==> config.mk <==
export PLATFORM = ihp-sg13g2
export DESIGN_NAME = imm_extend_buf
export DESIGN_NICKNAME = d
export VERILOG_FILES = /design/src/rtl/imm_extend_buf.sv
export SDC_FILE = /design/constraint.sdc
export NUM_CORES = 1
export LEC_CHECK = 0
export ABC_AREA = 1
export BUFFER_PORTS_ARGS = -buffer_cell sg13g2_buf_2
export CAP_MARGIN = 20
export CORE_MARGIN = 20
export CORE_UTILIZATION = 40
export DETAILED_ROUTE_END_ITERATION = 16
export SETUP_SLACK_MARGIN = 0.5
export SLEW_MARGIN = 20
export SYNTH_ARGS = -nofsm -noshare
export SYNTH_HDL_FRONTEND = slang
export SYNTH_SLANG_ARGS = --single-unit
==> constraint.sdc <==
create_clock -name clk -period 1.9 [get_ports clk]
set_input_delay 0.38 -clock clk [delete_from_list [all_inputs] [get_ports clk]]
set_output_delay 0.38 -clock clk [all_outputs]
set_load 0.05 [all_outputs]
==> src/rtl/imm_extend_buf.sv <==
// Immediate-extension unit feeding a 2-entry FIFO with valid/ready on both sides.
// Each accepted immediate is extended at push time according to its mode tag.
module imm_extend_buf #(
    parameter int IN_W  = 8,
    parameter int OUT_W = 16,
    parameter int SHIFT = 1
) (
    input  logic             clk,
    input  logic             rst_n,
    input  logic             flush,
    input  logic             in_valid,
    output logic             in_ready,
    input  logic [IN_W-1:0]  in_data,
    input  logic [1:0]       in_mode,
    output logic             out_valid,
    input  logic             out_ready,
    output logic [OUT_W-1:0] out_data,
    output logic [1:0]       out_mode
);

    localparam int EXT_W = OUT_W - IN_W;

    typedef enum logic [1:0] {
        MODE_SEXT     = 2'd0,
        MODE_ZEXT     = 2'd1,
        MODE_SEXT_SHL = 2'd2,
        MODE_UPPER    = 2'd3
    } mode_e;

    logic [OUT_W-1:0] mem_data [2];
    logic [1:0]       mem_mode [2];
    logic             head;
    logic             tail;
    logic [1:0]       count;
    logic [1:0]       count_next;
    logic             push;
    logic             pop;
    logic [OUT_W-1:0] sext_data;
    logic [OUT_W-1:0] ext_data;

    // NOTE: every combinational output gets a default first, so no path can infer a latch.
    always_comb begin
        sext_data = {{EXT_W{in_data[IN_W-1]}}, in_data};
        ext_data  = sext_data;
        case (mode_e'(in_mode))
            MODE_SEXT:     ext_data = sext_data;
            MODE_ZEXT:     ext_data = {{EXT_W{1'b0}}, in_data};
            // SHIFT never exceeds EXT_W, so only sign copies fall off the top.
            MODE_SEXT_SHL: ext_data = sext_data << SHIFT;
            MODE_UPPER:    ext_data = {in_data, {EXT_W{1'b0}}};
            default:       ext_data = sext_data;
        endcase
    end

    assign out_valid = (count != 2'd0);
    assign push      = in_valid && in_ready;
    assign pop       = out_valid && out_ready;

    always_comb begin
        count_next = count;
        case ({push, pop})
            2'b10:   count_next = count + 2'd1;
            2'b01:   count_next = count - 2'd1;
            default: count_next = count;
        endcase
    end

    // NOTE: sequential state uses non-blocking assignments only; the storage array is
    // reset as well so the head entry presents zero data straight out of reset.
    always_ff @(posedge clk or negedge rst_n) begin
        if (!rst_n) begin
            count    <= 2'd0;
            head     <= 1'b0;
            tail     <= 1'b0;
            in_ready <= 1'b1;
            for (int i = 0; i < 2; i++) begin
                mem_data[i] <= '0;
                mem_mode[i] <= '0;
            end
        end else if (flush) begin
            // Flush wins over a same-cycle push or pop; the offered item is dropped.
            count    <= 2'd0;
            head     <= 1'b0;
            tail     <= 1'b0;
            in_ready <= 1'b1;
        end else begin
            count    <= count_next;
            in_ready <= (count_next < 2'd2);
            if (push) begin
                mem_data[tail] <= ext_data;
                mem_mode[tail] <= in_mode;
                tail           <= ~tail;
            end
            if (pop) begin
                head <= ~head;
            end
        end
    end

    // Head entry comes straight from registers, so outputs move only on clock edges.
    assign out_data = mem_data[head];
    assign out_mode = mem_mode[head];

endmodule

==> flow_metrics.tcl <==
set metrics [dict create \
    outcome "complete, no violations" \
    start_util_pct 42.3 \
    synthCells 210 \
    worst_setup_path_end_kind "primary output" \
    fin_crit_ns 1.32 \
    ioPinCount 35 \
    seq_area_frac_synth_pct 54.8 \
    cts_tree "done" \
    hold_viol 0 \
    setup_slack_ns 0.582 \
    port_buffers 34 \
    regArea_um2 2010 \
    route.detailed.drc 0 \
    grt_pass1_vias 1550 \
    ys_ff_latch 41 \
    cts_max_level 3 \
    wirelength_um 6100 \
    dieArea_um2 18400 \
    place.gp.congestion 0.474 \
    synthToLayoutAreaGrowth_pct 12.7 \
    arrival_ns 0.94 \
    clockRootBuffer "buf_4" \
    n_antenna_cell 0 \
    top_usage_layer "Metal2" \
    layout.nets 279 \
    maxCapViolCount 0 \
    timing.fmax_mhz 759 \
    dp_hpwl_um 4880 \
    relSlewSlack_pct 91.1 \
    viasPerCell 5.43 \
    nWellTaps 0 \
    yosys_warnings 1 \
    cts_made_buffers 9 \
    fillers 518 \
    cts_buffer_depth 2 \
    use_metal3_pct 8.10 \
    worstSkewPairLatency_ns 0.22 \
    final_layout_size_suffix_gt1_share_pct 21.2 \
    worstMarginPinSlew_ns 0.223 \
    finalSetupViolCount 0 \
    required_ns 1.52 \
    drv_fanout 0 \
    syn_area_per_cell_um2 17.5 \
    power_density_nw_per_um2 732 \
    crit_fanout 8 \
    vias 1462 \
    antenna_found_initial 0 \
    finalMaxSlewViolations 0 \
    die_w_um 136 \
    fin_crit_sh_pct 69.4 \
    rsz0062_at_grt "no" \
    post-place-ws_ns 0.537 \
    clock-sinks 41 \
    metal4_usage_pct 0 \
    wl_per_cell_um 22.7 \
    power_mw 3.02 \
    start_kind "flop" \
    grt_use_metal2_pct 11.8 \
    clkSlewWorstSetupHoldPaths_ns 0.04 \
    multiInputGateArea_um2 1310 \
    first_iter_violations 76 \
    synth.distinct_cells 22 \
    fin_setup_tns_ns 0 \
    path_class "flop to primary output" \
    worst_clock_skew_ns 0.00470 \
    ir_worst_vdd_mv 4.97 \
    grt_max_degree 9 \
    grt_first_pass_wirelength_um 9530 \
    cts-hold-fix-buffers 0 \
    grt_overflow 0 \
    dieHeight_um 136 \
    syn-num-nets 225 \
    syn_area_um2 3670 \
    final_util_pct 47.7 \
    p_leak_nw 303 \
    grt_use_total_pct 4.88 \
    rows 24 \
    firstDrtPassIters 4 \
    core_area_um2 8670 \
    ant_nets 0 \
    min_path_type "flop to flop" \
]
## worst max-delay path, cell delays in order (launching register included)
cell and delay [ns]:
dfrbpq_2 0.22, buf_2 0.16, mux2_1 0.19, buf_2 0.14
## layout by cell type (no fill, tap or decap)
| master | synthesis | layout |
|---|---|---|
| dfrbpq_1 | 41 | 40 |
| nor2_2 | 2 | 2 |
| buf_1 | 1 | 15 |
| inv_4 | 1 | 1 |
| dfrbpq_2 | 0 | 1 |
| buf_8 | 7 | 1 |
| nor2b_1 | 1 | 1 |
| xnor2_1 | 1 | 1 |
| buf_2 | 3 | 35 |
| nor3_2 | 1 | 1 |
| inv_2 | 1 | 1 |
| nand2_2 | 1 | 1 |
| nor3_1 | 1 | 1 |
| o21ai_1 | 29 | 29 |
| buf_4 | 0 | 12 |
| nor2_1 | 22 | 22 |
| nand2_1 | 24 | 24 |
| a21oi_2 | 1 | 1 |
| a21oi_1 | 21 | 21 |
| a22oi_1 | 7 | 7 |
| inv_1 | 24 | 31 |
| nor2b_2 | 1 | 1 |
| mux2_1 | 17 | 17 |
| nand3_1 | 3 | 3 |
## Yosys cell counts
cell	number	area, um2
mux2_1	17	308
buf_8	7	165
dfrbpq_1	41	2010
nor2_2	2	21.8
buf_1	1	7.26
o21ai_1	29	263
nand2_2	1	10.9
nor2b_1	1	9.07
nor3_2	1	16.3
inv_2	1	7.26
inv_1	24	131
nor2b_2	1	12.7
nor2_1	22	160
nand3_1	3	27.2
inv_4	1	10.9
xnor2_1	1	14.5
a21oi_2	1	14.5
a22oi_1	7	75.9
nor3_1	1	9.07
nand2_1	24	174
a21oi_1	21	191
buf_2	3	27.2
## path summary, 6_finish.rpt
kind / depth (start not counted) / start / endpoint / slack, ns
min in group asynchronous: 1 / rst_n / mem_data[20] / 0.38
hold reg to reg: 2 / mem_data[22] / mem_data[22] / 0.30
hold / removal: 2 / mem_data[22] / mem_data[22] / 0.30
setup / recovery: 3 / head / out_data[5] / 0.58
setup reg to reg: 7 / in_ready / mem_data[16] / 0.76
max in group asynchronous: 3 / rst_n / mem_data[10] / 1.10
## power by group
part | internal (mW) | switching [mW]
clock network | 0.185 | 0.199
registers | 1.62 | 0.0990
logic | 0.337 | 0.582
## metal layers
metal / wire length, um / share of wire, %
Metal5: 0 / 0
Metal4: 73 / 1.2
Metal3: 2870 / 47
Metal2: 3150 / 52
## sequential cells by signal, summed over array words and instances, names as in the netlist
register,flops
in_ready,1
tail,1
head,1
count,2
mem_mode,4
mem_data,32
## area by class of cell
type | count | share of cell area, %
clock buffer | 9 | 3.16
inverter | 26 | 3.60
sequential | 41 | 48.7
multi-input combinational | 132 | 31.7
timing repair buffer | 54 | 12.0
clock inverter | 7 | 0.923
## metrics by stage
stage / hold WS, ns / cell area (um2) / cells
3_3_place_gp: 0.293 / 3920 / 252
3_5_place_dp: 0.295 / 3920 / 252
2_1_floorplan: 0.276 / 3670 / 210
6_report: 0.303 / 4130 / 269
4_1_cts: 0.290 / 4120 / 269
5_1_grt: 0.278 / 4130 / 269
## kinds of logic (layout without fill, tap and decap cells)
family          after synthesis  in the layout  synth area share (%)
simple gates                 56             56                  12.0
mux                          17             17                  8.42
xor+xnor                      1              1                 0.396
flops                        41             41                  54.8
compound gates               58             58                  14.8
buf+inv                      37             96                  9.51
## what timing repair did
item,CTS,global route
resized for setup,6,2
setup buffers,1,0
endpoints found under the setup margin,11,4
(Power assumes the default switching activity.)
